### config.mk
export PLATFORM = asap7
export DESIGN_NAME = ram_arb_ctrl_flat
export DESIGN_NICKNAME = d
export VERILOG_FILES = /design/src/rtl/ram_arb_ctrl_if.sv /design/src/rtl/ram_arb_ctrl.sv /design/src/flat_wrapper.sv
export SDC_FILE = /design/constraint.sdc
export NUM_CORES = 1
export LEC_CHECK = 0
export ABC_AREA = 1
export BUFFER_PORTS_ARGS = -buffer_cell BUFx3_ASAP7_75t_R
export CAP_MARGIN = 25
export CORE_UTILIZATION = 55
export CORNER = WC
export CTS_CLUSTER_SIZE = 10
export DETAILED_ROUTE_END_ITERATION = 12
export GPL_TIMING_DRIVEN = 1
export PLACE_DENSITY = 0.94
export SLEW_MARGIN = 20
export SYNTH_ARGS = -nofsm -noshare
export SYNTH_HDL_FRONTEND = slang
export SYNTH_SLANG_ARGS = --single-unit
### constraint.sdc
# times in ps, capacitances in fF
create_clock -name CLK -period 717 [get_ports CLK]
set_input_delay 35.85 -clock CLK [delete_from_list [all_inputs] [get_ports CLK]]
set_output_delay 35.85 -clock CLK [all_outputs]
set_load 2 [all_outputs]
### src/rtl/ram_arb_ctrl_if.sv
// Bundle of requester, clear and RAM-port signals for ram_arb_ctrl.
// master = client/RAM environment side, slave = the controller.
interface ram_arb_ctrl_if #(
  parameter int AW = 8,
  parameter int DW = 8
);
  // Handshake: a requester raises REQn with WEn/ADn/DTn and holds all four
  // stable until it sees GNTn high (one-cycle pulse). The fields are taken on
  // the edge that starts the GNT cycle. A read answers with an RVALIDn pulse
  // one cycle after GNTn, while RDATA carries the RAM output. REQn may stay
  // high through GNTn to request another operation.
  logic          REQ0;
  logic          REQ1;
  logic          WE0;
  logic          WE1;
  logic [AW-1:0] AD0;
  logic [AW-1:0] AD1;
  logic [DW-1:0] DT0;
  logic [DW-1:0] DT1;
  logic          GNT0;
  logic          GNT1;
  logic          RVALID0;
  logic          RVALID1;
  logic [DW-1:0] RDATA;
  logic          CLR;
  logic          BUSY;
  logic          M_RD_EN;
  logic          M_WR_EN;
  logic [AW-1:0] M_RD_AD;
  logic [AW-1:0] M_WR_AD;
  logic [DW-1:0] M_WR_DT;
  logic [DW-1:0] M_RD_DT;

  modport master (
    output REQ0, REQ1, WE0, WE1, AD0, AD1, DT0, DT1, CLR, M_RD_DT,
    input  GNT0, GNT1, RVALID0, RVALID1, RDATA, BUSY,
           M_RD_EN, M_WR_EN, M_RD_AD, M_WR_AD, M_WR_DT
  );

  modport slave (
    input  REQ0, REQ1, WE0, WE1, AD0, AD1, DT0, DT1, CLR, M_RD_DT,
    output GNT0, GNT1, RVALID0, RVALID1, RDATA, BUSY,
           M_RD_EN, M_WR_EN, M_RD_AD, M_WR_AD, M_WR_DT
  );
endinterface

### src/rtl/ram_arb_ctrl.sv
// Two-requester arbiter for a shared sync RAM with a bulk zero-fill sequencer.
// Define RAM_ARB_FIXED_PRI_EN for fixed priority (requester 0 wins ties).
module ram_arb_ctrl #(
  parameter int AW = 8,
  parameter int DW = 8
) (
  input  logic               CLK,
  input  logic               RST,
  ram_arb_ctrl_if.slave      bus,
  output logic [1:0]         dbg_state
);

  localparam logic [1:0] IDLE  = 2'd0;
  localparam logic [1:0] ISSUE = 2'd1;
  localparam logic [1:0] CLEAR = 2'd2;

  localparam logic [AW-1:0] LAST_AD = {AW{1'b1}};
  localparam logic [AW-1:0] ONE_AD  = {{(AW-1){1'b0}}, 1'b1};
  localparam logic [AW-1:0] ZERO_AD = '0;
  localparam logic [DW-1:0] ZERO_DT = '0;

  logic [1:0]    state;
  logic          clr_pend;
  logic          busy_q;
  logic [AW-1:0] clr_cnt;

  logic          gnt0_q;
  logic          gnt1_q;
  logic          rvalid0_q;
  logic          rvalid1_q;
  logic          rd_en_q;
  logic          wr_en_q;
  logic [AW-1:0] rd_ad_q;
  logic [AW-1:0] wr_ad_q;
  logic [DW-1:0] wr_dt_q;

  logic          start_clr;
  logic          start_op;
  logic          pick1;
  logic          sel_we;
  logic [AW-1:0] sel_ad;
  logic [DW-1:0] sel_dt;

  always_comb begin
    start_clr = (state == IDLE) && (clr_pend || bus.CLR);
    start_op  = (state == IDLE) && !clr_pend && !bus.CLR && (bus.REQ0 || bus.REQ1);
  end

`ifdef RAM_ARB_FIXED_PRI_EN
  always_comb pick1 = bus.REQ1 && !bus.REQ0;
`else
  // last_q names the previous winner; on a tie the other requester goes.
  logic last_q;

  always_comb pick1 = bus.REQ1 && (!bus.REQ0 || !last_q);

  always_ff @(posedge CLK) begin
    if (RST) begin
      last_q <= 1'b1;
    end else if (start_op) begin
      last_q <= pick1;
    end
  end
`endif

  always_comb begin
    sel_we = pick1 ? bus.WE1 : bus.WE0;
    sel_ad = pick1 ? bus.AD1 : bus.AD0;
    sel_dt = pick1 ? bus.DT1 : bus.DT0;
  end

  // Command outputs default to 0 every cycle and are only raised for the one
  // cycle they are meant to be seen by the RAM or a requester.
  always_ff @(posedge CLK) begin
    if (RST) begin
      state     <= IDLE;
      clr_pend  <= 1'b0;
      busy_q    <= 1'b0;
      clr_cnt   <= ZERO_AD;
      gnt0_q    <= 1'b0;
      gnt1_q    <= 1'b0;
      rvalid0_q <= 1'b0;
      rvalid1_q <= 1'b0;
      rd_en_q   <= 1'b0;
      wr_en_q   <= 1'b0;
      rd_ad_q   <= ZERO_AD;
      wr_ad_q   <= ZERO_AD;
      wr_dt_q   <= ZERO_DT;
    end else begin
      gnt0_q    <= 1'b0;
      gnt1_q    <= 1'b0;
      rd_en_q   <= 1'b0;
      wr_en_q   <= 1'b0;
      rd_ad_q   <= ZERO_AD;
      wr_ad_q   <= ZERO_AD;
      wr_dt_q   <= ZERO_DT;
      rvalid0_q <= gnt0_q && rd_en_q;
      rvalid1_q <= gnt1_q && rd_en_q;

      case (state)
        IDLE: begin
          if (start_clr) begin
            state    <= CLEAR;
            clr_pend <= 1'b0;
            busy_q   <= 1'b1;
            clr_cnt  <= ZERO_AD;
            wr_en_q  <= 1'b1;
            wr_ad_q  <= ZERO_AD;
          end else if (start_op) begin
            state  <= ISSUE;
            gnt0_q <= !pick1;
            gnt1_q <= pick1;
            if (sel_we) begin
              wr_en_q <= 1'b1;
              wr_ad_q <= sel_ad;
              wr_dt_q <= sel_dt;
            end else begin
              rd_en_q <= 1'b1;
              rd_ad_q <= sel_ad;
            end
          end
        end

        ISSUE: begin
          state <= IDLE;
          if (bus.CLR) begin
            clr_pend <= 1'b1;
            busy_q   <= 1'b1;
          end
        end

        CLEAR: begin
          // No wrap: the last address ends the sweep on the same edge BUSY drops.
          if (clr_cnt == LAST_AD) begin
            state  <= IDLE;
            busy_q <= 1'b0;
          end else begin
            clr_cnt <= clr_cnt + ONE_AD;
            wr_en_q <= 1'b1;
            wr_ad_q <= clr_cnt + ONE_AD;
          end
        end

        default: begin
          state <= IDLE;
        end
      endcase
    end
  end

  assign bus.GNT0    = gnt0_q;
  assign bus.GNT1    = gnt1_q;
  assign bus.RVALID0 = rvalid0_q;
  assign bus.RVALID1 = rvalid1_q;
  assign bus.RDATA   = bus.M_RD_DT;
  assign bus.BUSY    = busy_q;
  assign bus.M_RD_EN = rd_en_q;
  assign bus.M_WR_EN = wr_en_q;
  assign bus.M_RD_AD = rd_ad_q;
  assign bus.M_WR_AD = wr_ad_q;
  assign bus.M_WR_DT = wr_dt_q;
  assign dbg_state   = state;

endmodule

### src/flat_wrapper.sv
// flat-port wrapper written by rule: the top's interface ports become plain ports
module ram_arb_ctrl_flat 
#(
  parameter int AW = 8,
  parameter int DW = 8
)
  (CLK, RST, dbg_state, bus_REQ0, bus_REQ1, bus_WE0, bus_WE1, bus_AD0, bus_AD1, bus_DT0, bus_DT1, bus_CLR, bus_M_RD_DT, bus_GNT0, bus_GNT1, bus_RVALID0, bus_RVALID1, bus_RDATA, bus_BUSY, bus_M_RD_EN, bus_M_WR_EN, bus_M_RD_AD, bus_M_WR_AD, bus_M_WR_DT);
  ram_arb_ctrl_if #(.AW(AW), .DW(DW)) bus_i ();
  input  logic CLK;
  input  logic RST;
  output logic [1:0] dbg_state;
  input wire logic [$bits(bus_i.REQ0)-1:0] bus_REQ0;
  input wire logic [$bits(bus_i.REQ1)-1:0] bus_REQ1;
  input wire logic [$bits(bus_i.WE0)-1:0] bus_WE0;
  input wire logic [$bits(bus_i.WE1)-1:0] bus_WE1;
  input wire logic [$bits(bus_i.AD0)-1:0] bus_AD0;
  input wire logic [$bits(bus_i.AD1)-1:0] bus_AD1;
  input wire logic [$bits(bus_i.DT0)-1:0] bus_DT0;
  input wire logic [$bits(bus_i.DT1)-1:0] bus_DT1;
  input wire logic [$bits(bus_i.CLR)-1:0] bus_CLR;
  input wire logic [$bits(bus_i.M_RD_DT)-1:0] bus_M_RD_DT;
  output wire logic [$bits(bus_i.GNT0)-1:0] bus_GNT0;
  output wire logic [$bits(bus_i.GNT1)-1:0] bus_GNT1;
  output wire logic [$bits(bus_i.RVALID0)-1:0] bus_RVALID0;
  output wire logic [$bits(bus_i.RVALID1)-1:0] bus_RVALID1;
  output wire logic [$bits(bus_i.RDATA)-1:0] bus_RDATA;
  output wire logic [$bits(bus_i.BUSY)-1:0] bus_BUSY;
  output wire logic [$bits(bus_i.M_RD_EN)-1:0] bus_M_RD_EN;
  output wire logic [$bits(bus_i.M_WR_EN)-1:0] bus_M_WR_EN;
  output wire logic [$bits(bus_i.M_RD_AD)-1:0] bus_M_RD_AD;
  output wire logic [$bits(bus_i.M_WR_AD)-1:0] bus_M_WR_AD;
  output wire logic [$bits(bus_i.M_WR_DT)-1:0] bus_M_WR_DT;
  assign bus_i.REQ0 = bus_REQ0;
  assign bus_i.REQ1 = bus_REQ1;
  assign bus_i.WE0 = bus_WE0;
  assign bus_i.WE1 = bus_WE1;
  assign bus_i.AD0 = bus_AD0;
  assign bus_i.AD1 = bus_AD1;
  assign bus_i.DT0 = bus_DT0;
  assign bus_i.DT1 = bus_DT1;
  assign bus_i.CLR = bus_CLR;
  assign bus_i.M_RD_DT = bus_M_RD_DT;
  assign bus_GNT0 = bus_i.GNT0;
  assign bus_GNT1 = bus_i.GNT1;
  assign bus_RVALID0 = bus_i.RVALID0;
  assign bus_RVALID1 = bus_i.RVALID1;
  assign bus_RDATA = bus_i.RDATA;
  assign bus_BUSY = bus_i.BUSY;
  assign bus_M_RD_EN = bus_i.M_RD_EN;
  assign bus_M_WR_EN = bus_i.M_WR_EN;
  assign bus_M_RD_AD = bus_i.M_RD_AD;
  assign bus_M_WR_AD = bus_i.M_WR_AD;
  assign bus_M_WR_DT = bus_i.M_WR_DT;
  ram_arb_ctrl #(.AW(AW), .DW(DW)) u_core (.CLK(CLK), .RST(RST), .bus(bus_i), .dbg_state(dbg_state));
endmodule
==> flow_summary.ini, run 1 <==
[status]
status = complete, no violations

[routing]
wl_microns = 607
firstDrtPassIters = 2
wl_per_cell_microns = 1.53
wl_m3_microns = 296
routed-via-count = 2247
avgViaCountPerCell = 5.67
wl_m2_microns = 209
antenna_left = 0
route.m4.wl_microns = 60
drc = 0
drtIter0Drc = 8

[layout]
syn2layout_area_growth_pct = 25.8
fill_cells = 283
drive_above_1_share = 0.365
stdcell_area_sq_um = 41.2
seq_area_sq_um = 12.5
multi_input_area_sq_um = 16.5
nets = 386
fin_cells = 396
n_antenna_cell = 0

[placement]
port_buffers = 71
dp_hpwl_microns = 477
placed_area_sq_um = 39.2
gp_congestion = 0.519
place_inst = 371

[logic_synthesis]
synthCells = 259
syn_area_sq_um = 32.8
ys.warnings.count = 1
yosysSeqAreaShare = 0.382
syn_avg_cell_area_sq_um = 0.127
synth_cell_type_count = 23
yosys-top-cells-count = INVx1, DFFHQNx1, AOI21x1, NAND2x1, NOR2x1
synth.most_common_cell = INVx1
ys_ff_latch = 43
synthFlopType = DFFHQNx1
yosysTopAreaCell = DFFHQNx1
synth.area.top_cells = DFFHQNx1, AOI21x1, NAND3x1, NAND2x1, NOR2x1
synth_fp_nets = 306
async_reset_ff_frac = 0
synth_top_area_share = 0.382

[worst_setup_path]
cp.required_ps = 788
worst-setup-path-type = register to register
crit_fanout = 14
r2r_slack_ps = 238
crit_arrival_ps = 550
startpoint_type = register
cp-end-kind = register

[pwr]
pwr_density_cell_nw_per_um2 = 2880
total_leakage_power_uw = 0.517
ir_drop_uv = 1060

[clocking]
htree_levels = 2
cts_resized = 0
clkTransAtPathRegs_ps = 61
cts_made_buffers = 5
clock_latency_ps = 83
clock-root-buffer = BUFx2
tritoncts = built
clock_path_buffers = 2
cts_sinks = 43

[timing]
slew_headroom = 0.289
final_hold_viol_count = 0
setup_viol = 0
period_minus_slack_ps = 479
fin_skew_ps = 8.36
drv_slew = 0
worst_pin_slew_ps = 227
fmax_mhz = 2090
setup_tns_ps = 0
fin_crit_sh = 0.668
rsz0062_at_grt = false

[grt]
grt_pass1_vias = 2245
grt_pass1_wl_mm = 1.01
grt_usage = 0.0830
grt_max_degree = 21
overflow = 0

[floorplanning]
start_util = 0.566
die_y_microns = 9.72
row_count = 28
dieArea_sq_um = 94.5
io_pins = 88
die_x_microns = 9.72
coreArea_sq_um = 58.0

[min_path]
min_path_type = input port to register

[run]
maxCapViolCount = 0
[timing repair]
| action | 4_1_cts | 5_1_grt |
|---|---|---|
| hold buffers | 17 | 0 |
| setup buffers | 0 | 0 |
| endpoints found under the hold margin | 12 | 0 |
| setup endpoints to repair | 0 | 0 |
[per-stage QoR]
| stage | setup WS (ps) | utilization | power (uW) | hold WS [ps] |
|---|---|---|---|---|
| floorplan | 370 | - | 82.8 | 32.8 |
| global placement | 289 | 0.677 | 89.6 | 71.7 |
| detailed placement | 280 | 0.677 | 89.9 | 71.7 |
| CTS | 242 | 0.712 | 119 | 4.10 |
| global route | 221 | 0.712 | 123 | 0.951 |
| finish | 238 | 0.712 | 119 | 7.23 |
[cell type report]
cell class	instances	area share
clock inverters	1	0.00177
multi-input cells	148	0.400
clock buffers	7	0.0166
repair buffers	89	0.182
inverters	52	0.0559
well taps	56	0.0396
flip-flops and latches	43	0.304
[flip-flops by register name, summed over array words and instances (netlist names), 2 cells and up]
signal              flops
u_core.clr_cnt          8
u_core.dbg_state        2
u_core.bus.M_WR_DT      8
u_core.bus.M_RD_AD      8
u_core.bus.M_WR_AD      8
[layout by cell type, fill, tap and decap left out, types with 3 or more instances in the layout]
master	netlist	layout
AO21x1	5	5
AND2x2	13	13
BUFx2	12	23
NOR2x1	26	26
NAND3x1	17	17
NOR2x2	4	4
NAND2x1	29	29
DFFHQNx1	43	43
AOI21x1	29	29
OAI21x1	5	5
BUFx3	2	71
AND3x1	3	3
AOI211x1	8	8
INVx1	50	50
[path summary, 6_finish.rpt]
check,startpoint,cells past startpoint,to
worst max-delay path,u_core.last_q,6,u_core.bus.M_WR_DT[4]
worst min-delay path,bus_AD0[3],4,u_core.bus.M_RD_AD[3]
worst max register to register,u_core.last_q,6,u_core.bus.M_WR_DT[4]
worst min register to register,u_core.bus.GNT0,2,u_core.bus.RVALID0
[logic make-up (layout without fill, tap and decap cells)]
kind of cell	after synthesis	count (layout)	share of synthesized area
buf+inv	68	149	0.115
flops	43	43	0.382
compound gates	50	50	0.187
simple gates	98	98	0.316
[layer usage]
layer / track usage / vias to the layer above / part of all wire
M4: 0.0392 / 50 / 0.099
M6: 0.00137 / 0 / 0
M5: 0.0440 / 4 / 0.066
M1: - / 948 / -
M2: 0.161 / 1115 / 0.34
M7: 0 / - / 0
M3: 0.161 / 130 / 0.49
[worst max-delay path, stage by stage, from the launching register on]
cell,delay (ps)
DFFHQNx1,103
OAI21x1,117
NOR2x2,49
NOR2x2,68
NAND2x2,56
AOI211x1,33
BUFx2,36
[report_power, final]
group / switching [uW] / internal [uW] / leakage (uW)
logic: 16.3 / 11.7 / 0.394
registers: 1.17 / 58.8 / 0.112
clock network: 17.9 / 12.6 / 0.0119
total: 35.3 / 83.1 / 0.517
(Power assumes the default switching activity.)
==> run 2, diff against run 1 <==
CORE_UTILIZATION = 46   (was 55)
PLACE_DENSITY = 0.85   (was 0.94)
clock period = 430 ps   (was 717 ps; I/O delays follow)
==> flow_summary.ini, run 2 (synthesized netlist as in run 1, its figures left out) <==
[floorplanning]
die_y_microns = 10.4
dieArea_sq_um = 109
io_pins = 88
start_util = 0.484
row_count = 30
die_x_microns = 10.4
coreArea_sq_um = 67.8

[placement]
dp_hpwl_microns = 477
place_inst = 377
gp_congestion = 0.568
post-place-ws_ps = 51.6
port_buffers = 71

[pwr]
total_leakage_power_uw = 0.547
ir_drop_uv = 1600
total_power_uw = 201
pwr_density_cell_nw_per_um2 = 4600

[routing]
drtIter0Drc = 12
routed-via-count = 2322
wl_per_cell_microns = 1.44
avgViaCountPerCell = 5.38
wl_microns = 623
drc = 0
antenna_left = 0
firstDrtPassIters = 2

[min_path]
hold_depth = 4
min_path_type = input port to register

[layout]
fin_cells = 432
drive_above_1_share = 0.419
mostFrequentLayoutCells = BUFx3, BUFx2, INVx1, DFFHQNx1
n_antenna_cell = 0
nets = 418
syn2layout_area_growth_pct = 33.2
final_common_cell = BUFx3

[worst_setup_path]
critPathCapture = u_core.bus.M_WR_DT[3]
timing.rr.end = u_core.bus.M_WR_DT[3]
slowest_stage = DFFHQNx1
path_common_cell = BUFx2
crit-reg2reg-launch = u_core.last_q
crit_fanout = 10
crit_path_max_incr_delay_ps = 102
reg2reg_depth = 6
cp_cell_sequence = OAI21x1 > BUFx2 > INVx1 > NAND2x1 > AOI211x1 > BUFx2
cp-end-kind = register
r2r_slack_ps = 30
crit_start = u_core.last_q
crit_arrival_ps = 481
cp.required_ps = 511
worst-setup-path-type = register to register
startpoint_type = register

[timing]
worst_slack_ps = 29.9
hold_ws_ps = 2.99
drv_slew = 0
setup_tns_ps = 0
fmax_mhz = 2500
worst_pin_slew_ps = 176
final_hold_viol_count = 0
fin_skew_ps = 7.98
fin_crit_sh = 0.930
slew_headroom = 0.450
rsz0062_at_grt = false
period_minus_slack_ps = 400
setup_viol = 0

[clocking]
tritoncts = built
cts_resized = 0
clkTransAtPathRegs_ps = 59
cts_sinks = 43
htree_levels = 2
clock_latency_ps = 81
clock_path_buffers = 2
clock-root-buffer = BUFx2
cts_made_buffers = 5

[grt]
grt_pass1_wl_microns = 990
grt_usage = 0.0704
grt_pass1_vias = 2277
overflow = 0
grt_max_degree = 21

[run]
maxCapViolCount = 0

[status]
status = complete, no violations
[run 2: critical path: cells and delay by family, from the launching register on]
kind | cells | cell delay, ps
AND/OR/NAND/NOR | 1 | 38
flip-flops | 1 | 102
AO/OA/AOI/OAI | 2 | 76
buffers and inverters | 3 | 181
[run 2: final cells by class]
| class | instances | area (sq um) |
|---|---|---|
| fill | 324 | 24.1 |
| multi-input combinational | 148 | 16.5 |
| sequential | 43 | 12.5 |
| timing repair buffer | 121 | 9.87 |
| inverter | 52 | 2.30 |
| tap | 60 | 1.75 |
| clock buffer | 8 | 0.714 |
[run 2: through the flow]
step	area (sq um)	util
finish	43.7	0.644
global route	43.7	0.644
CTS	43.4	0.640
detailed placement	39.5	0.583
global placement	39.5	0.583
floorplan	32.8	-
[run 2: worst min path at each step]
stage	startpoint	end
floorplan	RST	u_core.dbg_state[0]
detailed placement	bus_M_RD_DT[3]	bus_RDATA[3]
finish	bus_DT1[6]	u_core.bus.M_WR_DT[6]
CTS	bus_DT1[6]	u_core.bus.M_WR_DT[6]
global route	bus_DT1[7]	u_core.bus.M_WR_DT[7]
global placement	bus_M_RD_DT[3]	bus_RDATA[3]
[run 2: routing by layer]
layer / track usage / routed length [microns]
M7: 0 / 0
M6: 0.00178 / 0
M5: 0.0214 / 25
M4: 0.0463 / 74
M3: 0.142 / 302
M2: 0.134 / 220
[run 2: timing repair]
item,CTS,global route
setup buffers,0,2
hold buffers,43,2
setup endpoints to repair,0,1
endpoints found under the hold margin,26,2
[run 2: power by group]
group          internal [uW]  switching, uW
clock                   20.5           28.5
combinational           23.1           28.2
sequential              98.0           1.94
==> run 3, diff against run 2 <==
CORE_ASPECT_RATIO = 0.9   (was not set)
CORE_UTILIZATION = 55   (was 46)
PLACE_DENSITY = 0.94   (was 0.85)
RECOVER_POWER = 100   (was not set)
clock period = 470 ps   (was 430 ps; I/O delays follow)
==> flow_summary.ini, run 3 (synthesized netlist as in run 1, its figures left out) <==
[grt]
grt_usage = 0.0929
grt_pass1_wl_mm = 1.09
overflow = 0
grt_max_degree = 21
grt_pass1_vias = 2406

[timing]
setup_viol = 0
final_hold_viol_count = 0
slew_headroom = 0.393
fmax_mhz = 2340
setup_tns_ps = 0
worst_pin_slew_ps = 194
hold_ws_ps = 3.28
fin_skew_ps = 9.23
fin_crit_sh = 0.908
drv_slew = 0
period_minus_slack_ps = 427
rsz0062_at_grt = false

[floorplanning]
coreArea_sq_um = 56.9
dieArea_sq_um = 94.5
start_util = 0.577
io_pins = 88
row_count = 26
die_x_microns = 10.1
die_y_microns = 9.32

[worst_setup_path]
cp-end-kind = register
startpoint_type = register
cp.required_ps = 534
crit_arrival_ps = 491
slowest_stage = DFFHQNx1
cp_cell_sequence = INVx1 > NAND2x2 > AOI21x1 > NOR2x2 > NAND2x2 > AOI211x1 > BUFx2
path_common_cell = NAND2x2
crit_path_max_incr_delay_ps = 105
worst-setup-path-type = register to register
crit_fanout = 10

[routing]
avgViaCountPerCell = 5.93
wl_m3_microns = 352
wl_m2_microns = 228
wl_microns = 705
wl_per_cell_microns = 1.71
antenna_left = 0
firstDrtPassIters = 3
drtIter0Drc = 29
drc = 0
routed-via-count = 2449
highest_layer = M5
route.m4.wl_microns = 76

[pwr]
total_leakage_power_uw = 0.509
pwr_density_cell_nw_per_um2 = 4700
ir_drop_uv = 1580

[clocking]
clock-root-buffer = BUFx2
cts_sinks = 43
tritoncts = built
clock_latency_ps = 82
clkTransAtPathRegs_ps = 64
htree_levels = 2
clock_path_buffers = 2
cts_made_buffers = 5

[layout]
final_common_cell = BUFx2
n_antenna_cell = 0
fin_cells = 413
nets = 407
mostFrequentLayoutCells = BUFx2, INVx1, DFFHQNx1, BUFx3
syn2layout_area_growth_pct = 28.9
drive_above_1_share = 0.391

[placement]
port_buffers = 71
dp_hpwl_microns = 474
place_inst = 368
gp_congestion = 0.533

[status]
status = complete, no violations

[min_path]
min_path_type = input port to register

[run]
maxCapViolCount = 0
## run 3: metrics by stage
| step | instance area (sq um) | power [uW] | util | setup slack, ps |
|---|---|---|---|---|
| 2_1_floorplan | 32.8 | 126 | - | 123 |
| 3_3_place_gp | 39.2 | 136 | 0.689 | 93.1 |
| 3_5_place_dp | 39.2 | 137 | 0.689 | 84.1 |
| 4_1_cts | 42.9 | 200 | 0.755 | 43.3 |
| 5_1_grt | 42.3 | 203 | 0.743 | 26.2 |
| 6_report | 42.3 | 199 | 0.743 | 43.1 |
## run 3: where the power goes
| group | internal [uW] | switching (uW) | leakage [uW] | total (uW) |
|---|---|---|---|---|
| combinational | 18.8 | 25.8 | 0.377 | 44.9 |
| sequential | 89.8 | 1.88 | 0.112 | 91.8 |
| clock | 33.8 | 28.2 | 0.0198 | 62.0 |
## run 3: timing repair
item                                   4_1_cts  5_1_grt
resized for setup                            0        0
endpoints found under the hold margin       26        1
setup buffers                                0        0
hold buffers                                36        1
## run 3: worst paths after layout
path / from / endpoint / slack [ps] / cells after the start
worst max-delay path: u_core.last_q / u_core.bus.M_WR_DT[2] / 43 / 7
worst min-delay path: bus_DT1[6] / u_core.bus.M_WR_DT[6] / 3 / 4
worst max register to register: u_core.last_q / u_core.bus.M_WR_DT[2] / 43 / 7
worst min register to register: u_core.bus.GNT0 / u_core.bus.RVALID0 / 87 / 2
## run 3: metal layers
layer / vias up / GRT usage
M7: - / 0
M2: 1232 / 0.177
M1: 991 / -
M5: 0 / 0.0459
M3: 171 / 0.189
M6: 0 / 0
M4: 55 / 0.0413
## run 3: cell type report
class	instances	area, sq um
Clock buffer	8	1.08
Fill cell	260	14.6
Inverter	52	2.29
Sequential cell	43	12.5
Multi-Input combinational cell	148	16.2
Tap cell	52	1.52
Timing Repair Buffer	110	8.59
## run 3: critical path, delay by kind of cell, from the launching register on
kind | cells | cell delay [ps]
simple gates | 3 | 168
flops | 1 | 105
compound gates | 2 | 67
buf+inv | 2 | 68
